===== src/rtl/nr_divsqrt_seq.sv =====
// Sequential non-restoring divider / square-root: one add/subtract row reused per cycle.
// Optional NR_DIVSQRT_SIGNED_EN makes divide two's complement (magnitudes in, signs applied in FIX).
module nr_divsqrt_seq #(
  parameter int WIDTH = 8
) (
  input  logic             clk,
  input  logic             rst_n,
  input  logic             start,
  input  logic             mode,
  input  logic [WIDTH-1:0] a,
  input  logic [WIDTH-1:0] b,
  output logic             busy,
  output logic             done,
  output logic [WIDTH-1:0] q,
  output logic [WIDTH-1:0] r,
  output logic             dz
);

  localparam int PW = WIDTH + 2;
  localparam int CW = $clog2(WIDTH + 1);

  typedef enum logic [1:0] {IDLE, ITER, FIX, DONE} state_t;

  state_t           state, state_nx;
  logic [CW-1:0]    cnt;
  logic [PW-1:0]    pr;
  logic [WIDTH-1:0] num, den, qacc;
  logic             md;
  logic             accept;
`ifdef NR_DIVSQRT_SIGNED_EN
  logic             neg_q, neg_r;
  logic [WIDTH-1:0] a_org;
`endif

  logic [PW-1:0]    pr_sh, step_term, pr_step, fix_term, pr_fix;
  logic [WIDTH-1:0] q_res, r_res;
  logic             dz_res;
  logic             unused_pr_top;

  // DONE counts as an idle edge so a held start restarts without a gap.
  assign accept = start && (state == IDLE || state == DONE);

  always_ff @(posedge clk or negedge rst_n) begin
    if (!rst_n) state <= IDLE;
    else        state <= state_nx;
  end

  always_comb begin
    state_nx = state;
    busy     = (state != IDLE);
    done     = (state == DONE);
    case (state)
      IDLE: if (start) state_nx = ITER;
      // The extra ITER cycle at cnt==0 fixes latency at N+2 for every operand.
      ITER: if (cnt == '0) state_nx = FIX;
      FIX:  state_nx = DONE;
      DONE: state_nx = start ? ITER : IDLE;
      default: state_nx = IDLE;
    endcase
  end

  // Shared add/subtract row; the sign of pr picks add vs subtract.
  always_comb begin
    if (md) begin
      pr_sh     = {pr[PW-3:0], num[WIDTH-1:WIDTH-2]};
      step_term = {qacc, pr[PW-1], 1'b1};
      fix_term  = {1'b0, qacc, 1'b1};
    end else begin
      pr_sh     = {pr[PW-2:0], num[WIDTH-1]};
      step_term = {2'b00, den};
      fix_term  = {2'b00, den};
    end
    pr_step = pr[PW-1] ? pr_sh + step_term : pr_sh - step_term;
    pr_fix  = pr[PW-1] ? pr + fix_term : pr;
  end

  assign unused_pr_top = ^pr_fix[PW-1:WIDTH];

  always_comb begin
    dz_res = !md && (den == '0);
`ifdef NR_DIVSQRT_SIGNED_EN
    q_res = dz_res ? '1    : (neg_q ? -qacc : qacc);
    r_res = dz_res ? a_org : (neg_r ? -pr_fix[WIDTH-1:0] : pr_fix[WIDTH-1:0]);
`else
    q_res = dz_res ? '1 : qacc;
    r_res = pr_fix[WIDTH-1:0];
`endif
  end

  always_ff @(posedge clk or negedge rst_n) begin
    if (!rst_n) begin
      cnt  <= '0;
      pr   <= '0;
      num  <= '0;
      den  <= '0;
      qacc <= '0;
      md   <= 1'b0;
      q    <= '0;
      r    <= '0;
      dz   <= 1'b0;
`ifdef NR_DIVSQRT_SIGNED_EN
      neg_q <= 1'b0;
      neg_r <= 1'b0;
      a_org <= '0;
`endif
    end else if (accept) begin
      md   <= mode;
      pr   <= '0;
      qacc <= '0;
      dz   <= 1'b0;
      cnt  <= mode ? CW'(WIDTH / 2) : CW'(WIDTH);
`ifdef NR_DIVSQRT_SIGNED_EN
      a_org <= a;
      if (!mode) begin
        num   <= a[WIDTH-1] ? -a : a;
        den   <= b[WIDTH-1] ? -b : b;
        neg_q <= a[WIDTH-1] ^ b[WIDTH-1];
        neg_r <= a[WIDTH-1];
      end else begin
        num   <= a;
        den   <= b;
        neg_q <= 1'b0;
        neg_r <= 1'b0;
      end
`else
      num <= a;
      den <= b;
`endif
    end else begin
      case (state)
        ITER: if (cnt != '0) begin
          pr   <= pr_step;
          qacc <= {qacc[WIDTH-2:0], ~pr_step[PW-1]};
          num  <= md ? (num << 2) : (num << 1);
          cnt  <= cnt - 1'b1;
        end
        FIX: begin
          q  <= q_res;
          r  <= r_res;
          dz <= dz_res;
        end
        default: ;
      endcase
    end
  end

endmodule


===== config.mk =====
export PLATFORM = asap7
export DESIGN_NAME = nr_divsqrt_seq
export DESIGN_NICKNAME = d
export VERILOG_FILES = /design/src/rtl/nr_divsqrt_seq.sv
export SDC_FILE = /design/constraint.sdc
export NUM_CORES = 1
export LEC_CHECK = 0
export BUFFER_PORTS_ARGS = -buffer_cell BUFx4_ASAP7_75t_R
export CAP_MARGIN = 20
export CORE_ASPECT_RATIO = 1.75
export CORE_MARGIN = 2.5
export CORE_UTILIZATION = 50
export CORNER = WC
export DETAILED_ROUTE_END_ITERATION = 7
export PLACE_DENSITY = 0.72
export SYNTH_ARGS = -nofsm -noshare
export SYNTH_HDL_FRONTEND = slang
export SYNTH_SLANG_ARGS = --single-unit
export TNS_END_PERCENT = 100

===== constraint.sdc =====
# times in ps, capacitances in fF
create_clock -name clk -period 1070 [get_ports clk]
set_input_delay 321 -clock clk [delete_from_list [all_inputs] [get_ports clk]]
set_output_delay 321 -clock clk [all_outputs]
set_load 2 [all_outputs]

==> flow_summary.ini, run 1 <==
[die]
dieArea_um2 = 260
die_x_um = 13.3
num_rows = 53
initial_core_util_pct = 51.2
die_h_um = 19.5
core_area_um2 = 118
ios = 39

[synthesis]
synth_seq_cells = 58
synth_cell_type_count = 42
seq_area_frac_synth_pct = 36.4
yosys_warnings = 1
syn_area_per_cell_um2 = 0.136
netlist_area_um2 = 60.5
async_flop_share_pct = 100
synth_ff_type = DFFASRHQNx1
postSynthCellCount = 444

[cells_and_area]
n_antenna_cell = 0
synthToLayoutAreaGrowth_pct = 13.4
multi_input_area_um2 = 33.0
fin_nets = 545
fill_cells = 688
layout_common_cells = 58 x DFFASRHQNx1, 58 x TIEHIx1, 47 x INVx1, 47 x BUFx4, 45 x AO21x1
regArea_um2 = 22.0
drive_above_1_share_pct = 36.9
design_area_um2 = 68.6

[timing]
rsz0062_at_grt = no
fin_ws_ps = 270
tightest_slew_ps = 215
holdWs_ps = 84.0
finalHoldViolations = 0
min_period_over_period_pct = 74.8
post-route-min-period_ps = 800
fin_skew_ps = 6.65
relSlewSlack_pct = 32.9
fmax_mhz = 1250
fin_tns_setup_ps = 0
final_max_slew_viol_count = 0
finalSetupViolations = 0

[worst_hold_path]
min_path_type = reg -> reg
min_from = q[7]
min_to = q[7]
hold_depth = 1

[worst_setup_path]
crit_chain = INVx2 -> OA21x2 -> FAx1 -> FAx1 -> INVx1 -> FAx1 -> INVx1 -> FAx1 -> INVx1 -> MAJx2 -> MAJx2 -> XOR2x2 -> AND2x2 -> XNOR2x2 -> AO21x1
worst-path-max-fanout = 37
r2r_start = md
cp.required_ps = 1133
r2r_setup_slack_ps = 270
cpMaxStageDelayCell = INVx2
critPathLaunchType = register
worstSetupPathType = reg -> reg
rr_worst_depth = 15
crit_path_frequent_cell = FAx1
cp-end-kind = register
cp.arrival_ps = 863
worstSetupStartpoint = md
slowest_delay_ps = 104
r2r_end = r[7]

[drt]
route.vias.total = 4141
firstDrtPassIters = 4
wl_per_cell_um = 1.93
ant_nets = 0
wirelength_um = 1220
via_per_inst = 6.58
drt-initial-drc-count = 124
drc = 0

[run_status]
status = finished clean

[global_routing]
grt_usage_pct = 5.74
grt_pass1_wl_um = 1960
grt_pass1_vias = 3945
grt_max_degree = 59
overflow = 0

[clock_network]
ctsHoldBuffers = 0
clock_latency_ps = 92
cts_inserted_buffers = 9
h-tree-depth = 3
post-cts-setup-buffers = 0
clk_pin_slew_worst_paths_ps = 31
cts_root_buffer = BUFx4
clock_sinks = 58
clock_path_buffers = 2
post_cts_resized = 0
cts_tree = done

[placement]
place_area_um2 = 66.9
hpwl_um = 921
dp_slack_ps = 276
place.port_buffers = 38
routabilityCongestion = 0.586

[run]
maxCapViolations = 0
critical path, delay by kind of cell (launching register included):
kind	cells	cell delay [ps]
adders and majority gates	6	261
buffers and inverters	4	195
DFF	1	102
AOI/OAI and AO/OA	2	97
xor gates and xnor gates	2	84
and+or+nand+nor	1	30
registers in the layout (all words and copies together), names as in the netlist:
name,count
cnt,4
den,8
dz,1
md,1
num,8
pr,10
q,8
qacc,8
r,8
state,2
logic make-up after synthesis:
group | share of synthesized area (%)
xor gates and xnor gates | 6.39
other | 0.0723
AOI/OAI and AO/OA | 24.6
DFF | 36.4
adders and majority gates | 3.45
and+or+nand+nor | 20.1
buffers and inverters | 9.04
worst max-delay path by stage:
stage               cells past startpoint  endpoint
CTS                                    15      r[7]
global route                           15      r[7]
finish                                 15      r[7]
floorplan                              18      r[7]
detailed placement                     15      r[7]
global placement                       15      r[7]
cell usage after synthesis (7+ instances only):
cell type	instances	share of area, %
AND3x1	10	1.4
AO21x1	45	6.5
AOI21x1	8	1.5
NAND2x1	31	4.5
OAI21x1	7	1.4
OR3x1	17	2.5
INVx1	47	3.4
XNOR2x2	17	4.5
FAx1	7	2.4
OA211x2	26	5.0
BUFx2	26	3.1
NOR2x1	21	3.0
AND2x2	34	4.9
DFFASRHQNx1	58	36
OA21x2	27	4.6
stage by stage:
step / util [%] / cells
global placement: 56.6 / 613
finish: 58.0 / 629
detailed placement: 56.6 / 613
CTS: 58.0 / 629
global route: 58.0 / 629
floorplan: - / 501
metal layers:
metal | routed length, um | vias up | track usage [%]
M4 | 81 | 40 | 1.92
M5 | 46 | 0 | 1.98
M6 | 0 | 0 | 0
M2 | 410 | 2374 | 10.5
M1 | - | 1565 | -
M3 | 679 | 162 | 13.2
M7 | 0 | - | 0
final cells by class:
| cell class | count | share of cell area [%] |
|---|---|---|
| tie cells | 58 | 3.70 |
| flip-flops and latches | 58 | 32.1 |
| clock inverters | 5 | 0.659 |
| clock buffers | 11 | 1.74 |
| repair buffers | 42 | 6.08 |
| inverters | 49 | 3.17 |
| multi-input cells | 300 | 48.1 |
| well taps | 106 | 4.51 |
Power of run 1 is left out: the tool's default activity adds up to more than one toggle a clock period on the data nets, which glitch-free logic cannot reach.
==> run 2: changes to the inputs <==
==> constraint.sdc (replaced) <==
# times in ps, capacitances in fF
create_clock -name clk -period 790 [get_ports clk]
set_input_delay 237 -clock clk [delete_from_list [all_inputs] [get_ports clk]]
set_output_delay 237 -clock clk [all_outputs]
set_load 2 [all_outputs]
==> run 2 against run 1 <==
- critical path depth is the same
- utilization rose by 0.21 points
- setup slack lost 220 ps
- via count grew 0.36%
- sequential share of layout area shrank 0.12 points
- cell count grew 0.79%
==> flow_summary.ini, run 2 (synthesized netlist as in run 1, its figures left out) <==
[run_status]
status = finished clean

[die]
dieArea_um2 = 260
die_x_um = 13.3
initial_core_util_pct = 51.2
num_rows = 53
ios = 39
die_h_um = 19.5
core_area_um2 = 118

[drt]
ant_nets = 0
via_per_inst = 6.56
drt-initial-drc-count = 190
drt-m2-wl_um = 407
wl_per_cell_um = 1.93
drc = 0
firstDrtPassIters = 4
wl_m4_um = 76
m3WireLength_um = 689
wirelength_um = 1230
route.vias.total = 4156

[worst_setup_path]
critPathLaunchType = register
worstSetupPathType = reg -> reg
cp.arrival_ps = 801
worst-path-max-fanout = 5
cp-end-kind = register
cp.required_ps = 852

[cells_and_area]
fin_util_pct = 58.2
design_area_um2 = 68.8
largest_register_ffs = 10
largest_register = pr
layout_common_cells = 58 x DFFASRHQNx1, 58 x TIEHIx1, 47 x INVx1, 47 x BUFx4, 45 x AO21x1
fin_nets = 550
n_antenna_cell = 0
drive_above_1_share_pct = 37.5
synthToLayoutAreaGrowth_pct = 13.8

[timing]
post-route-min-period_ps = 739
fin_ws_ps = 50.8
min_period_over_period_pct = 93.6
rsz0062_at_grt = no
final_max_slew_viol_count = 0
relSlewSlack_pct = 22.4
fin_skew_ps = 6.82
fmax_mhz = 1350
tightest_slew_ps = 248
finalHoldViolations = 0
finalSetupViolations = 0

[run]
maxCapViolations = 0

[global_routing]
overflow = 0
grt_usage_pct = 5.81
grt_pass1_vias = 4040
grt_max_degree = 59
grt_pass1_wl_um = 1970

[clock_network]
cts_tree = done
clk_pin_slew_worst_paths_ps = 34
post-cts-setup-buffers = 0
clock_latency_ps = 92
h-tree-depth = 3
post_cts_resized = 0
ctsHoldBuffers = 0
cts_root_buffer = BUFx4
cts_inserted_buffers = 9
clock_path_buffers = 2
clock_sinks = 58

[placement]
hpwl_um = 952
routabilityCongestion = 0.590
place.port_buffers = 38
place_area_um2 = 67.3
dp_slack_ps = 55.8

[worst_hold_path]
min_path_type = reg -> reg
run 2: changes by cell type in the layout (fill, tap and decap cells not counted):
cell    delta
BUFx2      +4
INVx3      +3
INVx4      -2
INVx5      +2
BUFx10     -1
BUFx3      +1
INVx2      -1
INVx6      -1
run 2: per-layer routing:
| metal | track usage, % | share of wire, % |
|---|---|---|
| M6 | 0 | 0 |
| M4 | 2.00 | 6.2 |
| M5 | 2.32 | 4.1 |
| M3 | 13.4 | 56 |
| M7 | 0 | 0 |
| M2 | 10.3 | 33 |
run 2: critical path, cell delays in order, from the launching register on:
cell	delay (ps)
DFFASRHQNx1	127
NAND2x1	31
OA21x2	40
FAx1	38
FAx1	47
INVx1	32
FAx1	40
INVx1	32
FAx1	61
INVx1	30
MAJx2	47
MAJx2	43
XOR2x2	40
AND2x2	30
XNOR2x2	43
AO21x1	27
run 2: worst paths after layout:
| kind | slack, ps | cells past startpoint | start | end |
|---|---|---|---|---|
| max | 51 | 15 | md | r[7] |
| min | 84 | 1 | dz | dz |
| max reg2reg | 51 | 15 | md | r[7] |
| min reg2reg | 84 | 1 | dz | dz |
| max in group asynchronous | 549 | 1 | rst_n | den[4] |
| min in group asynchronous | 181 | 1 | rst_n | q[4] |
run 2: area by class of cell:
class | count | area, um2
Tap cell | 106 | 3.09
Sequential cell | 58 | 22.0
Multi-Input combinational cell | 300 | 33.0
Tie cell | 58 | 2.54
Fill cell | 648 | 49.4
Inverter | 49 | 2.19
Clock inverter | 6 | 0.510
Timing Repair Buffer | 47 | 4.55
Clock buffer | 10 | 0.991
run 2: per-stage QoR:
stage	TNS (ps)	hold slack, ps	cells
2_1_floorplan	-7.36	80.5	501
3_3_place_gp	0	84.1	618
3_5_place_dp	0	84.7	618
4_1_cts	0	84.1	634
5_1_grt	0	86.5	634
6_report	0	83.8	634
Power of run 2 is left out for the same reason.
==> run 3: changes to the inputs <==
--- a/config.mk
+++ b/config.mk
@@ -7,12 +7,12 @@
 export LEC_CHECK = 0
 export BUFFER_PORTS_ARGS = -buffer_cell BUFx4_ASAP7_75t_R
 export CAP_MARGIN = 20
-export CORE_ASPECT_RATIO = 1.75
-export CORE_MARGIN = 2.5
+export CORE_ASPECT_RATIO = 0.8
 export CORE_UTILIZATION = 50
 export CORNER = WC
 export DETAILED_ROUTE_END_ITERATION = 7
 export PLACE_DENSITY = 0.72
+export RECOVER_POWER = 25
 export SYNTH_ARGS = -nofsm -noshare
 export SYNTH_HDL_FRONTEND = slang
 export SYNTH_SLANG_ARGS = --single-unit
==> run 3 against run 2 <==
- the flow now finishes with violations (slew limit)
- sequential share of layout area up 0.42 points
- utilization down 1.2 points
- global-route usage rose by 2.5 points
- register-to-register slack better by 7 ps
- first-iteration DRC count fell by 45%
- non-clock buffer count fell by 1
- die area is 35% lower
- critical path depth is 2 lower
- sequential cell count stayed put
- cell count is 5.7% lower
- via count down 1.2%
- cell area is 1.3% lower
- critical endpoint unchanged
- largest cell class unchanged
==> flow_summary.ini, run 3 (synthesized netlist as in run 1, its figures left out) <==
[run_status]
status = complete, but fails checks
violations = slew limit

[cells_and_area]
design_area_um2 = 67.9
synthToLayoutAreaGrowth_pct = 12.3
stdcell_count = 598
largest_register_ffs = 10
fin_nets = 549
largest_register = pr
layout_common_cells = 58 x DFFASRHQNx1, 58 x TIEHIx1, 47 x INVx1
drive_above_1_share_pct = 37.3
fill_cells = 628
n_antenna_cell = 0

[worst_setup_path]
cp.required_ps = 850
worstSetupPathType = reg -> reg
path_delay_family = adder cells
cp.arrival_ps = 793
r2r_setup_slack_ps = 58
critPathLaunchType = register
cpMaxStageDelayCell = DFFASRHQNx1
cp-end-kind = register
worst-path-max-fanout = 26
r2r_start = md
slowest_delay_ps = 128
rr_worst_depth = 13
critical_path_buf_inv_count = 3
crit_chain = BUFx2 -> AND2x2 -> AO21x1 -> FAx1 -> INVx1 -> FAx1 -> INVx1 -> MAJx2 -> MAJx2 -> XOR2x2 -> AND2x2 -> XNOR2x2 -> AO21x1
r2r_end = r[7]

[drt]
m3WireLength_um = 533
drt-m2-wl_um = 457
ant_nets = 0
wl_per_cell_um = 1.85
firstDrtPassIters = 4
wirelength_um = 1110
drc = 0
route.vias.total = 4107
drt-initial-drc-count = 105
wl_m4_um = 95
via_per_inst = 6.87

[timing]
finalSetupViolations = 0
min_period_over_period_pct = 92.7
rsz0062_at_grt = no
relSlewSlack_pct = -24.2
fin_ws_ps = 57.6
post-route-min-period_ps = 732
fmax_mhz = 1370
finalHoldViolations = 0
fin_skew_ps = 5.54
tightest_slew_ps = 398
fin_tns_setup_ps = 0
final_max_slew_viol_count = 59

[placement]
routabilityCongestion = 0.587
place_area_um2 = 66.3
place.port_buffers = 38
dp.cells = 583
hpwl_um = 820
dp_slack_ps = 60.9

[clock_network]
clock_sinks = 58
post-cts-setup-buffers = 0
ctsHoldBuffers = 0
post_cts_resized = 0
clock_path_buffers = 2
cts_tree = done
cts_root_buffer = BUFx4
h-tree-depth = 3
clock_latency_ps = 88
cts_inserted_buffers = 9
clk_pin_slew_worst_paths_ps = 29

[die]
num_rows = 36
die_h_um = 11.8
ios = 39
core_area_um2 = 119
initial_core_util_pct = 50.8
dieArea_um2 = 169
die_x_um = 14.3

[run]
maxCapViolations = 0

[worst_hold_path]
min_path_type = reg -> reg
hold_depth = 1
min_to = dz
min_from = dz

[global_routing]
grt_usage_pct = 8.30
grt_pass1_vias = 3748
grt_max_degree = 59
grt_pass1_wl_um = 1810
overflow = 0
==> run 3: changes by cell type in the layout (fill, tap and decap cells not counted) <==
cell / delta
BUFx4: -1
INVx5: -2
BUFx10: +1
BUFx2: +1
INVx3: -3
BUFx8: +2
==> run 3: worst max path at each step <==
stage          startpoint  cells after the start   end
2_1_floorplan          md                     18  r[7]
3_3_place_gp           md                     15  r[7]
3_5_place_dp           md                     13  r[7]
4_1_cts                md                     13  r[7]
5_1_grt                md                     15  r[7]
6_report               md                     13  r[7]
==> run 3: through the flow <==
step / util (%) / hold slack, ps
6_report: 57.0 / 83.5
3_3_place_gp: 55.6 / 84.0
3_5_place_dp: 55.6 / 83.5
5_1_grt: 57.0 / 88.7
2_1_floorplan: - / 80.5
4_1_cts: 57.0 / 84.1
==> run 3: layout make-up <==
| class | count | area (um2) | share of cell area (%) |
|---|---|---|---|
| multi-input combinational | 300 | 33.0 | 48.5 |
| timing repair buffer | 46 | 4.45 | 6.55 |
| tap | 72 | 2.10 | 3.09 |
| tie | 58 | 2.54 | 3.73 |
| clock inverter | 1 | 0.0875 | 0.129 |
| sequential | 58 | 22.0 | 32.4 |
| clock buffer | 14 | 1.62 | 2.38 |
| inverter | 49 | 2.19 | 3.22 |
==> run 3: layer usage <==
| metal | part of all wire [%] | up-vias | global-route usage, % |
|---|---|---|---|
| M7 | 0 | - | 0 |
| M6 | 0 | 0 | 0 |
| M5 | 2.0 | 0 | 2.01 |
| M4 | 8.6 | 21 | 2.54 |
| M3 | 48 | 208 | 16.5 |
| M2 | 41 | 2306 | 19.5 |
| M1 | - | 1572 | - |
==> run 3: worst reg2reg max path, delay by kind of cell, from the launching register on <==
kind	cells	stage delay, ps
adders and majority gates	4	183
buffers and inverters	3	154
DFF	1	128
and+or+nand+nor	2	89
xor gates and xnor gates	2	83
AOI/OAI and AO/OA	2	68
Power of run 3 is left out for the same reason.
